--- src/rtl/hex_stopwatch_if.sv ---
// Pin-level bundle between the board top and hex_stopwatch: raw buttons and
// direction switch in, active-low segment drives and status LEDs out.
interface hex_stopwatch_if #(
  parameter int DIGITS = 4
);
  logic                toggleBtn;
  logic                clearBtn;
  logic                dir;
  logic [7*DIGITS-1:0] HEX;
  logic                LEDG;
  logic                wrap;

  modport master (
    output toggleBtn, clearBtn, dir,
    input  HEX, LEDG, wrap
  );

  modport slave (
    input  toggleBtn, clearBtn, dir,
    output HEX, LEDG, wrap
  );
endinterface

--- src/rtl/hex_stopwatch.sv ---
// Debounced BCD stopwatch with run/pause/clear control, up/down counting,
// wrap pulse and registered active-low seven-segment outputs.
//
// state    | meaning
// ---------+-------------------------------------------------
// ST_IDLE  | count and prescaler held at zero, stopped
// ST_RUN   | prescaler advancing, count steps on every tick
// ST_PAUSE | count and partial prescaler period frozen
module hex_stopwatch #(
  parameter int DIGITS   = 4,
  parameter int TICK_DIV = 500000,
  parameter int DEBOUNCE = 250000
) (
  input logic             CLOCK_50,
  input logic             reset_n,
  hex_stopwatch_if.slave  io
);

  localparam int DB_W = $clog2(DEBOUNCE + 1);
  localparam int PS_W = $clog2(TICK_DIV);
  localparam logic [DB_W-1:0] DB_LAST = DB_W'(DEBOUNCE);
  localparam logic [PS_W-1:0] PS_LAST = PS_W'(TICK_DIV - 1);

  typedef enum logic [1:0] {
    ST_IDLE  = 2'd0,
    ST_RUN   = 2'd1,
    ST_PAUSE = 2'd2
  } state_t;

  // Bit 0 carries the toggle button, bit 1 the clear button.
  logic [1:0]            btn_s1, btn_s2;
  logic                  dir_s1, dir_s2;
  logic [1:0]            db, db_d;
  logic [1:0][DB_W-1:0]  db_cnt;
  logic [1:0]            press;
  logic                  tog_press, clr_press;

  state_t                state_q, state_d;
  logic [PS_W-1:0]       pre_q, pre_d;
  logic                  tick;
  logic [DIGITS-1:0][3:0] cnt_q, cnt_d, cnt_step;
  logic                  carry;
  logic                  wrap_q, wrap_d;
  logic [7*DIGITS-1:0]   hex_q;

  function automatic logic [6:0] seg7(input logic [3:0] d);
    case (d)
      4'd0:    seg7 = 7'h40;
      4'd1:    seg7 = 7'h79;
      4'd2:    seg7 = 7'h24;
      4'd3:    seg7 = 7'h30;
      4'd4:    seg7 = 7'h19;
      4'd5:    seg7 = 7'h12;
      4'd6:    seg7 = 7'h02;
      4'd7:    seg7 = 7'h78;
      4'd8:    seg7 = 7'h00;
      4'd9:    seg7 = 7'h10;
      default: seg7 = 7'h7F;
    endcase
  endfunction

  always_ff @(posedge CLOCK_50 or negedge reset_n) begin
    if (!reset_n) begin
      btn_s1 <= 2'b11;
      btn_s2 <= 2'b11;
      dir_s1 <= 1'b0;
      dir_s2 <= 1'b0;
    end else begin
      btn_s1 <= {io.clearBtn, io.toggleBtn};
      btn_s2 <= btn_s1;
      dir_s1 <= io.dir;
      dir_s2 <= dir_s1;
    end
  end

  // The accepted level flips one edge after the counter has recorded
  // DEBOUNCE consecutive mismatching cycles.
  always_ff @(posedge CLOCK_50 or negedge reset_n) begin
    if (!reset_n) begin
      db     <= 2'b11;
      db_d   <= 2'b11;
      db_cnt <= '0;
    end else begin
      for (int i = 0; i < 2; i++) begin
        if (btn_s2[i] == db[i]) begin
          db_cnt[i] <= '0;
        end else if (db_cnt[i] == DB_LAST) begin
          db[i]     <= btn_s2[i];
          db_cnt[i] <= '0;
        end else begin
          db_cnt[i] <= db_cnt[i] + DB_W'(1);
        end
      end
      db_d <= db;
    end
  end

  assign press     = db_d & ~db;
  assign clr_press = press[1];
  assign tog_press = press[0] & ~press[1];

  always_ff @(posedge CLOCK_50 or negedge reset_n) begin
    if (!reset_n) begin
      state_q <= ST_IDLE;
      pre_q   <= '0;
      cnt_q   <= '0;
      wrap_q  <= 1'b0;
    end else begin
      state_q <= state_d;
      pre_q   <= pre_d;
      cnt_q   <= cnt_d;
      wrap_q  <= wrap_d;
    end
  end

  always_comb begin
    state_d = state_q;
    if (clr_press) begin
      state_d = ST_IDLE;
    end else if (tog_press) begin
      case (state_q)
        ST_IDLE:  state_d = ST_RUN;
        ST_RUN:   state_d = ST_PAUSE;
        ST_PAUSE: state_d = ST_RUN;
        default:  state_d = ST_IDLE;
      endcase
    end
  end

  // Tick is decoded from the current state, so a pause press landing on the
  // terminal prescaler cycle still lets that final step through.
  always_comb begin
    tick  = (state_q == ST_RUN) && (pre_q == PS_LAST);
    pre_d = pre_q;
    if (clr_press || state_q == ST_IDLE) begin
      pre_d = '0;
    end else if (state_q == ST_RUN) begin
      pre_d = tick ? '0 : pre_q + PS_W'(1);
    end
  end

  always_comb begin
    cnt_step = cnt_q;
    carry    = 1'b1;
    for (int i = 0; i < DIGITS; i++) begin
      if (carry) begin
        if (!dir_s2) begin
          if (cnt_q[i] >= 4'd9) begin
            cnt_step[i] = 4'd0;
          end else begin
            cnt_step[i] = cnt_q[i] + 4'd1;
            carry       = 1'b0;
          end
        end else begin
          if (cnt_q[i] == 4'd0) begin
            cnt_step[i] = 4'd9;
          end else begin
            cnt_step[i] = cnt_q[i] - 4'd1;
            carry       = 1'b0;
          end
        end
      end
    end
  end

  always_comb begin
    cnt_d  = cnt_q;
    wrap_d = 1'b0;
    if (clr_press) begin
      cnt_d = '0;
    end else if (tick) begin
      cnt_d  = cnt_step;
      wrap_d = carry;
    end
  end

  always_ff @(posedge CLOCK_50 or negedge reset_n) begin
    if (!reset_n) begin
      hex_q <= {DIGITS{7'h40}};
    end else begin
      for (int i = 0; i < DIGITS; i++) begin
        hex_q[7*i +: 7] <= seg7(cnt_q[i]);
      end
    end
  end

  assign io.HEX  = hex_q;
  assign io.LEDG = (state_q == ST_RUN);
  assign io.wrap = wrap_q;

endmodule

--- src/flat_wrapper.sv ---
// flat-port wrapper written by rule: the top's interface ports become plain ports
module hex_stopwatch_flat 
#(
  parameter int DIGITS   = 4,
  parameter int TICK_DIV = 500000,
  parameter int DEBOUNCE = 250000
)
  (CLOCK_50, reset_n, io_toggleBtn, io_clearBtn, io_dir, io_HEX, io_LEDG, io_wrap);
  hex_stopwatch_if #(.DIGITS(DIGITS)) io_i ();
  input logic CLOCK_50;
  input logic reset_n;
  input wire logic [$bits(io_i.toggleBtn)-1:0] io_toggleBtn;
  input wire logic [$bits(io_i.clearBtn)-1:0] io_clearBtn;
  input wire logic [$bits(io_i.dir)-1:0] io_dir;
  output wire logic [$bits(io_i.HEX)-1:0] io_HEX;
  output wire logic [$bits(io_i.LEDG)-1:0] io_LEDG;
  output wire logic [$bits(io_i.wrap)-1:0] io_wrap;
  assign io_i.toggleBtn = io_toggleBtn;
  assign io_i.clearBtn = io_clearBtn;
  assign io_i.dir = io_dir;
  assign io_HEX = io_i.HEX;
  assign io_LEDG = io_i.LEDG;
  assign io_wrap = io_i.wrap;
  hex_stopwatch #(.DIGITS(DIGITS), .TICK_DIV(TICK_DIV), .DEBOUNCE(DEBOUNCE)) u_core (.CLOCK_50(CLOCK_50), .reset_n(reset_n), .io(io_i));
endmodule
--- config.mk ---
export PLATFORM = asap7
export DESIGN_NAME = hex_stopwatch_flat
export DESIGN_NICKNAME = d
export VERILOG_FILES = /design/src/rtl/hex_stopwatch_if.sv /design/src/rtl/hex_stopwatch.sv /design/src/flat_wrapper.sv
export SDC_FILE = /design/constraint.sdc
export NUM_CORES = 1
export LEC_CHECK = 0
export ABC_AREA = 1
export BUFFER_PORTS_ARGS = -buffer_cell BUFx4_ASAP7_75t_R
export CORE_ASPECT_RATIO = 1.4
export CORE_MARGIN = 1.2
export CORE_UTILIZATION = 50
export CORNER = BC
export DETAILED_ROUTE_END_ITERATION = 10
export PLACE_DENSITY = 0.69
export SYNTH_ARGS = -nofsm -noshare
export SYNTH_HDL_FRONTEND = slang
export SYNTH_SLANG_ARGS = --single-unit
export TNS_END_PERCENT = 50
--- constraint.sdc ---
# times in ps, capacitances in fF
create_clock -name CLOCK_50 -period 350 [get_ports CLOCK_50]
set_input_delay 70 -clock CLOCK_50 [delete_from_list [all_inputs] [get_ports CLOCK_50]]
set_output_delay 70 -clock CLOCK_50 [all_outputs]
set_load 1 [all_outputs]
==> results.cfg, run 1 <==
[run_status]
status = complete, no violations

[clock_tree]
clock_latency_ps = 52
cts_hold_buffers = 0
numCtsBuffers = 9
htreeDepth = 3
cts-resized-gates = 0
clk_pin_slew_ps = 25
cts_setup_buffers = 0
cts-root-buf = BUFx4
cts_tree = done
clock_sinks = 112
cts_buffer_depth = 2

[timing]
whs_ps = 19.47
maxSlewViolCount = 0
tightest_slew_ps = 143.0
final.setup.tns_ps = 0
timing.fmax_mhz = 3995
rsz0062_at_grt = false
report.final.setup_viol = 0
min_period_ps = 250.3
skew_ps = 4.404
maxSlewHeadroom = 0.5531
finalCritPeriodShare = 0.7151
final_hold_viol_count = 0

[yosys]
synth-async-reset-ratio = 1.000
synth_area_um2 = 97.23
synthDistinctLibCells = 37
avgSynthCellArea_um2 = 0.1350
ys.flop_type = DFFASRHQNx1
ys_warn_count = 1
synth_seq_cells = 112
syn_inst = 720
yosysSeqAreaShare = 0.4366

[place]
postPlaceCellArea_um2 = 108.2
hpwl_mm = 1.281
numPortBuffers = 34
gp_congestion = 0.5691

[worst_setup_path]
crit_family = flip-flops
crit_path_max_incr_delay_ps = 85
crit_type = flip-flop to flip-flop
crit_chain = INVx2, OAI21x1, NOR2x2, NAND2x2, NAND2x1, AOI21x1
reg2regPathDepth = 6
crit_buf_inv = 1
cp.arrival_ps = 287
required_ps = 386
r2r_end = u_core.cnt_q[8]$_DFFE_PN0P_
start_kind = flip-flop
cpMaxStageDelayCell = DFFASRHQNx1
r2r-start = u_core.dir_s2$_DFF_PN0_
crit_path_end_kind = flip-flop
rrSetupSlack_ps = 100
cp_max_fo = 13

[route]
dr_wl_m4_um = 90
wire_per_inst_um = 1.675
drc = 0
wl_m3_um = 974
routed_wl_mm = 1.660
drt-initial-drc-count = 118
m2Wirelength_um = 571
viasPerCell = 6.320
vias = 6263
ant_nets = 0
dr.pass1.iters = 3

[job]
cap_viol_max_count = 0

[final_layout]
n_antenna_cell = 0
layout-drive-gt1-share = 0.1619
fin_nets = 871
post-route-util = 0.5796
fin_area_um2 = 110.0
syn_to_final_growth_pct = 13.15

[floorplanning]
start_util = 0.5122
num_rows = 60
die_w_um = 14.19
ios = 35
dieArea_um2 = 268.1
core_region_area_um2 = 189.8
die_h_um = 18.90

[power_and_ir_drop]
p_leak_nw = 53.02
ir_worst_vdd_uv = 2299
p_total_mw = 0.5943
p_per_area_nw_per_um2 = 5402

[global_route]
grt_max_degree = 68
grt_pass1_vias = 6119
grt_use_total = 0.07919
grt_pass1_wl_mm = 2.821
overflow = 0

[worst_hold_path]
hold_path.class = input pin to flip-flop
hold_end = u_core.btn_s1[1]$_DFF_PN1_
hold_start = io_clearBtn
hold_depth = 1
[sequential cells by signal, summed over array words and instances, names as in the netlist]
register,cells
u_core.btn_s1,2
u_core.btn_s2,2
u_core.cnt_q,16
u_core.db,2
u_core.db_cnt,36
u_core.db_d,2
u_core.dir_s1,1
u_core.dir_s2,1
u_core.io.HEX,28
u_core.io.wrap,1
u_core.pre_q,19
u_core.state_q,2
[worst max path at each step]
stage	slack, ps	to	from	depth (start not counted)
after floorplan	136	u_core.cnt_q[10]$_DFFE_PN0P_	u_core.cnt_q[5]$_DFFE_PN0P_	9
after global routing	92	u_core.pre_q[9]$_DFFE_PN0P_	u_core.db[1]$_DFFE_PN1P_	7
after global placement	111	u_core.cnt_q[8]$_DFFE_PN0P_	u_core.dir_s2$_DFF_PN0_	6
final	100	u_core.cnt_q[8]$_DFFE_PN0P_	u_core.dir_s2$_DFF_PN0_	6
after CTS	102	u_core.cnt_q[8]$_DFFE_PN0P_	u_core.dir_s2$_DFF_PN0_	6
after detailed placement	105	u_core.cnt_q[8]$_DFFE_PN0P_	u_core.dir_s2$_DFF_PN0_	6
[metrics by stage]
step           instances  worst slack (ps)
6_report             991             99.70
3_3_place_gp         975             111.0
3_5_place_dp         975             105.4
2_1_floorplan        831             136.5
5_1_grt              991             91.68
4_1_cts              991             101.8
[final cells by class]
| class | instances | area (um2) |
|---|---|---|
| clock inverter | 5 | 0.4520 |
| inverter | 138 | 6.197 |
| tie | 112 | 4.899 |
| fill | 1003 | 79.81 |
| timing repair buffer | 37 | 3.732 |
| clock buffer | 11 | 1.327 |
| sequential | 112 | 42.46 |
| tap | 120 | 3.499 |
| multi-input combinational | 456 | 47.46 |
[synthesized netlist by cell type, types with 2 or more instances]
library cell / count / area, um2
AND3x1: 30 / 2.624
AND4x1: 10 / 1.021
OA21x2: 16 / 1.633
XNOR2x2: 2 / 0.3208
AO21x1: 41 / 3.587
BUFx2: 10 / 0.7290
INVx3: 2 / 0.1458
NAND2x2: 7 / 1.021
AND2x2: 26 / 2.274
OR5x1: 2 / 0.2333
NOR3x1: 9 / 1.443
OAI22x1: 5 / 0.7290
XOR2x2: 13 / 2.085
NOR2x1: 75 / 6.561
AND3x4: 2 / 0.4082
NAND2x1: 97 / 8.486
OR3x1: 2 / 0.1750
NAND3x1: 19 / 3.047
AO32x1: 7 / 0.8165
NOR2x2: 5 / 0.7290
AOI21x1: 34 / 3.966
INVx2: 7 / 0.4082
INVx1: 129 / 5.642
OR2x2: 6 / 0.5249
OAI21x1: 29 / 3.383
OR4x1: 13 / 1.327
DFFASRHQNx1: 112 / 42.46
[routing by layer]
layer | share of wire | track usage | up-vias
M1 | - | - | 2467
M2 | 0.34 | 0.1626 | 3542
M3 | 0.59 | 0.1850 | 225
M4 | 0.054 | 0.01652 | 29
M5 | 0.014 | 0.01725 | 0
M6 | 0 | 0 | 0
M7 | 0 | 0 | -
[cell usage in the layout (no fill, tap or decap), drive strengths merged, types with 5 or more instances in the layout]
cell,count
OR4,13
OAI22,5
AND3,32
OA21,16
AO21,41
NOR2,80
OR2,6
TIEHI,112
NAND2,104
AND4,10
NOR3,10
NAND3,19
AO32,7
DFFASRHQN,112
AOI21,34
OAI21,29
BUF,48
INV,143
AND2,26
XOR2,13
[where the power goes]
group / leakage, nW / total, mW / internal (mW) / switching, mW
registers: 11.4 / 0.280 / 0.276 / 0.00407
clock network: 1.41 / 0.269 / 0.104 / 0.165
logic: 40.2 / 0.0453 / 0.00965 / 0.0357
[cell families (layout without fill, tap and decap cells)]
kind of cell    count (synthesis)  count (layout)  share of synthesized area
simple gates                  304             304                     0.3102
buf+inv                       151             191                    0.07482
other cells                     1             112                  0.0004498
compound gates                137             137                     0.1531
xor+xnor                       15              15                    0.02474
flops                         112             112                     0.4366
[worst register-to-register path, stage delays in order (launching register included)]
cell	delay (ps)
DFFASRHQNx1	85
INVx2	38
OAI21x1	37
NOR2x2	36
NAND2x2	22
NAND2x1	10
AOI21x1	10
No activity file was read; power rests on OpenSTA's default activity.
==> run 2, diff against run 1 <==
==> constraint.sdc (replaced) <==
# times in ps, capacitances in fF
create_clock -name CLOCK_50 -period 250 [get_ports CLOCK_50]
set_input_delay 50 -clock CLOCK_50 [delete_from_list [all_inputs] [get_ports CLOCK_50]]
set_output_delay 50 -clock CLOCK_50 [all_outputs]
set_load 1 [all_outputs]
==> results.cfg, run 2 (synthesized netlist as in run 1, its figures left out) <==
[final_layout]
n_antenna_cell = 0
syn_to_final_growth_pct = 14.55
layout-drive-gt1-share = 0.1733
largest_register_ffs = 36
final_common_cell = INVx1
final_cell_mix = 129 x INVx1, 112 x DFFASRHQNx1, 112 x TIEHIx1
fin_area_um2 = 111.4
post-route-util = 0.5867
fin_cells = 1003
n_fill_cell = 975
top_register = u_core.db_cnt
fin_nets = 883

[timing]
maxSlewViolCount = 0
final_hold_viol_count = 0
fin_ws_ps = 16.72
tightest_slew_ps = 88.97
min_period_ps = 233.3
skew_ps = 5.062
finalCritPeriodShare = 0.9331
report.final.setup_viol = 0
maxSlewHeadroom = 0.7220
whs_ps = 6.565
timing.fmax_mhz = 4287
rsz0062_at_grt = false
final.setup.tns_ps = 0

[clock_tree]
clock_sinks = 112
cts_tree = done
numCtsBuffers = 9
htreeDepth = 3
clock_latency_ps = 52
cts-resized-gates = 0
cts_hold_buffers = 4
cts-root-buf = BUFx4
cts_setup_buffers = 0
clk_pin_slew_ps = 25
cts_buffer_depth = 2

[place]
dp.cells = 983
place_ws_ps = 22.90
postPlaceCellArea_um2 = 109.1
numPortBuffers = 34
hpwl_mm = 1.330
gp_congestion = 0.5691

[route]
routed_wl_mm = 1.694
dr.pass1.iters = 4
ant_nets = 0
wire_per_inst_um = 1.689
vias = 6393
viasPerCell = 6.374
drc = 0
drt-initial-drc-count = 114

[floorplanning]
num_rows = 60
die_h_um = 18.90
die_w_um = 14.19
ios = 35
start_util = 0.5122
dieArea_um2 = 268.1
core_region_area_um2 = 189.8

[power_and_ir_drop]
p_leak_nw = 54.37
p_per_area_nw_per_um2 = 7536
p_total_mw = 0.8393
ir_worst_vdd_uv = 3492

[worst_setup_path]
required_ps = 287
crit_type = flip-flop to flip-flop
r2r-start = u_core.cnt_q[4]$_DFFE_PN0P_
crit_path_end_kind = flip-flop
reg2regPathDepth = 9
r2r_end = u_core.cnt_q[10]$_DFFE_PN0P_
cp.arrival_ps = 270
cp_max_fo = 9
rrSetupSlack_ps = 17
start_kind = flip-flop

[global_route]
overflow = 0
grt_use_total = 0.08000
grt_pass1_wl_mm = 2.840
grt_pass1_vias = 6246
grt_max_degree = 37

[job]
cap_viol_max_count = 0

[run_status]
status = complete, no violations

[worst_hold_path]
hold_path.class = input pin to asynchronous set/reset pin
run 2: power breakdown:
group          leakage, nW  switching (mW)  total [mW]  internal, mW
logic                 41.5          0.0509      0.0668        0.0158
clock network         1.44           0.231       0.381         0.150
registers             11.4         0.00530       0.391         0.386
total                 54.4           0.287       0.839         0.552
run 2: routing by layer:
layer / part of all wire / wire (um) / vias to the layer above / global-route usage
M1: - / - / 2491 / -
M2: 0.33 / 559 / 3656 / 0.1524
M3: 0.60 / 1024 / 216 / 0.1965
M4: 0.045 / 77 / 30 / 0.01427
M5: 0.019 / 32 / 0 / 0.01920
M6: 0 / 0 / 0 / 0
M7: 0 / 0 / - / 0
run 2: final cells by class:
cell class | instances | area (um2) | share of cell area
multi-input combinational | 456 | 47.46 | 0.4261
sequential | 112 | 42.46 | 0.3812
inverter | 138 | 6.197 | 0.05564
tie | 112 | 4.899 | 0.04398
timing repair buffer | 49 | 4.841 | 0.04346
tap | 120 | 3.499 | 0.03142
clock buffer | 12 | 1.400 | 0.01257
clock inverter | 4 | 0.6269 | 0.005629
run 2: worst max path at each step:
| stage | to | start | slack (ps) |
|---|---|---|---|
| 6_report | u_core.cnt_q[10]$_DFFE_PN0P_ | u_core.cnt_q[4]$_DFFE_PN0P_ | 17 |
| 5_1_grt | u_core.cnt_q[10]$_DFFE_PN0P_ | u_core.cnt_q[4]$_DFFE_PN0P_ | 8 |
| 4_1_cts | u_core.cnt_q[10]$_DFFE_PN0P_ | u_core.cnt_q[4]$_DFFE_PN0P_ | 18 |
| 3_5_place_dp | u_core.cnt_q[10]$_DFFE_PN0P_ | u_core.cnt_q[4]$_DFFE_PN0P_ | 23 |
| 3_3_place_gp | u_core.cnt_q[10]$_DFFE_PN0P_ | u_core.cnt_q[4]$_DFFE_PN0P_ | 28 |
| 2_1_floorplan | u_core.cnt_q[10]$_DFFE_PN0P_ | u_core.cnt_q[5]$_DFFE_PN0P_ | 36 |
run 2: critical path: stages, from the launching register on:
cell and delay (ps):
DFFASRHQNx1 60, NAND2x2 23, NOR2x1 19, AOI21x1 16, INVx2 10, NAND2x1 18
NOR2x2 29, NAND2x2 21, NAND2x1 11, AOI21x1 9
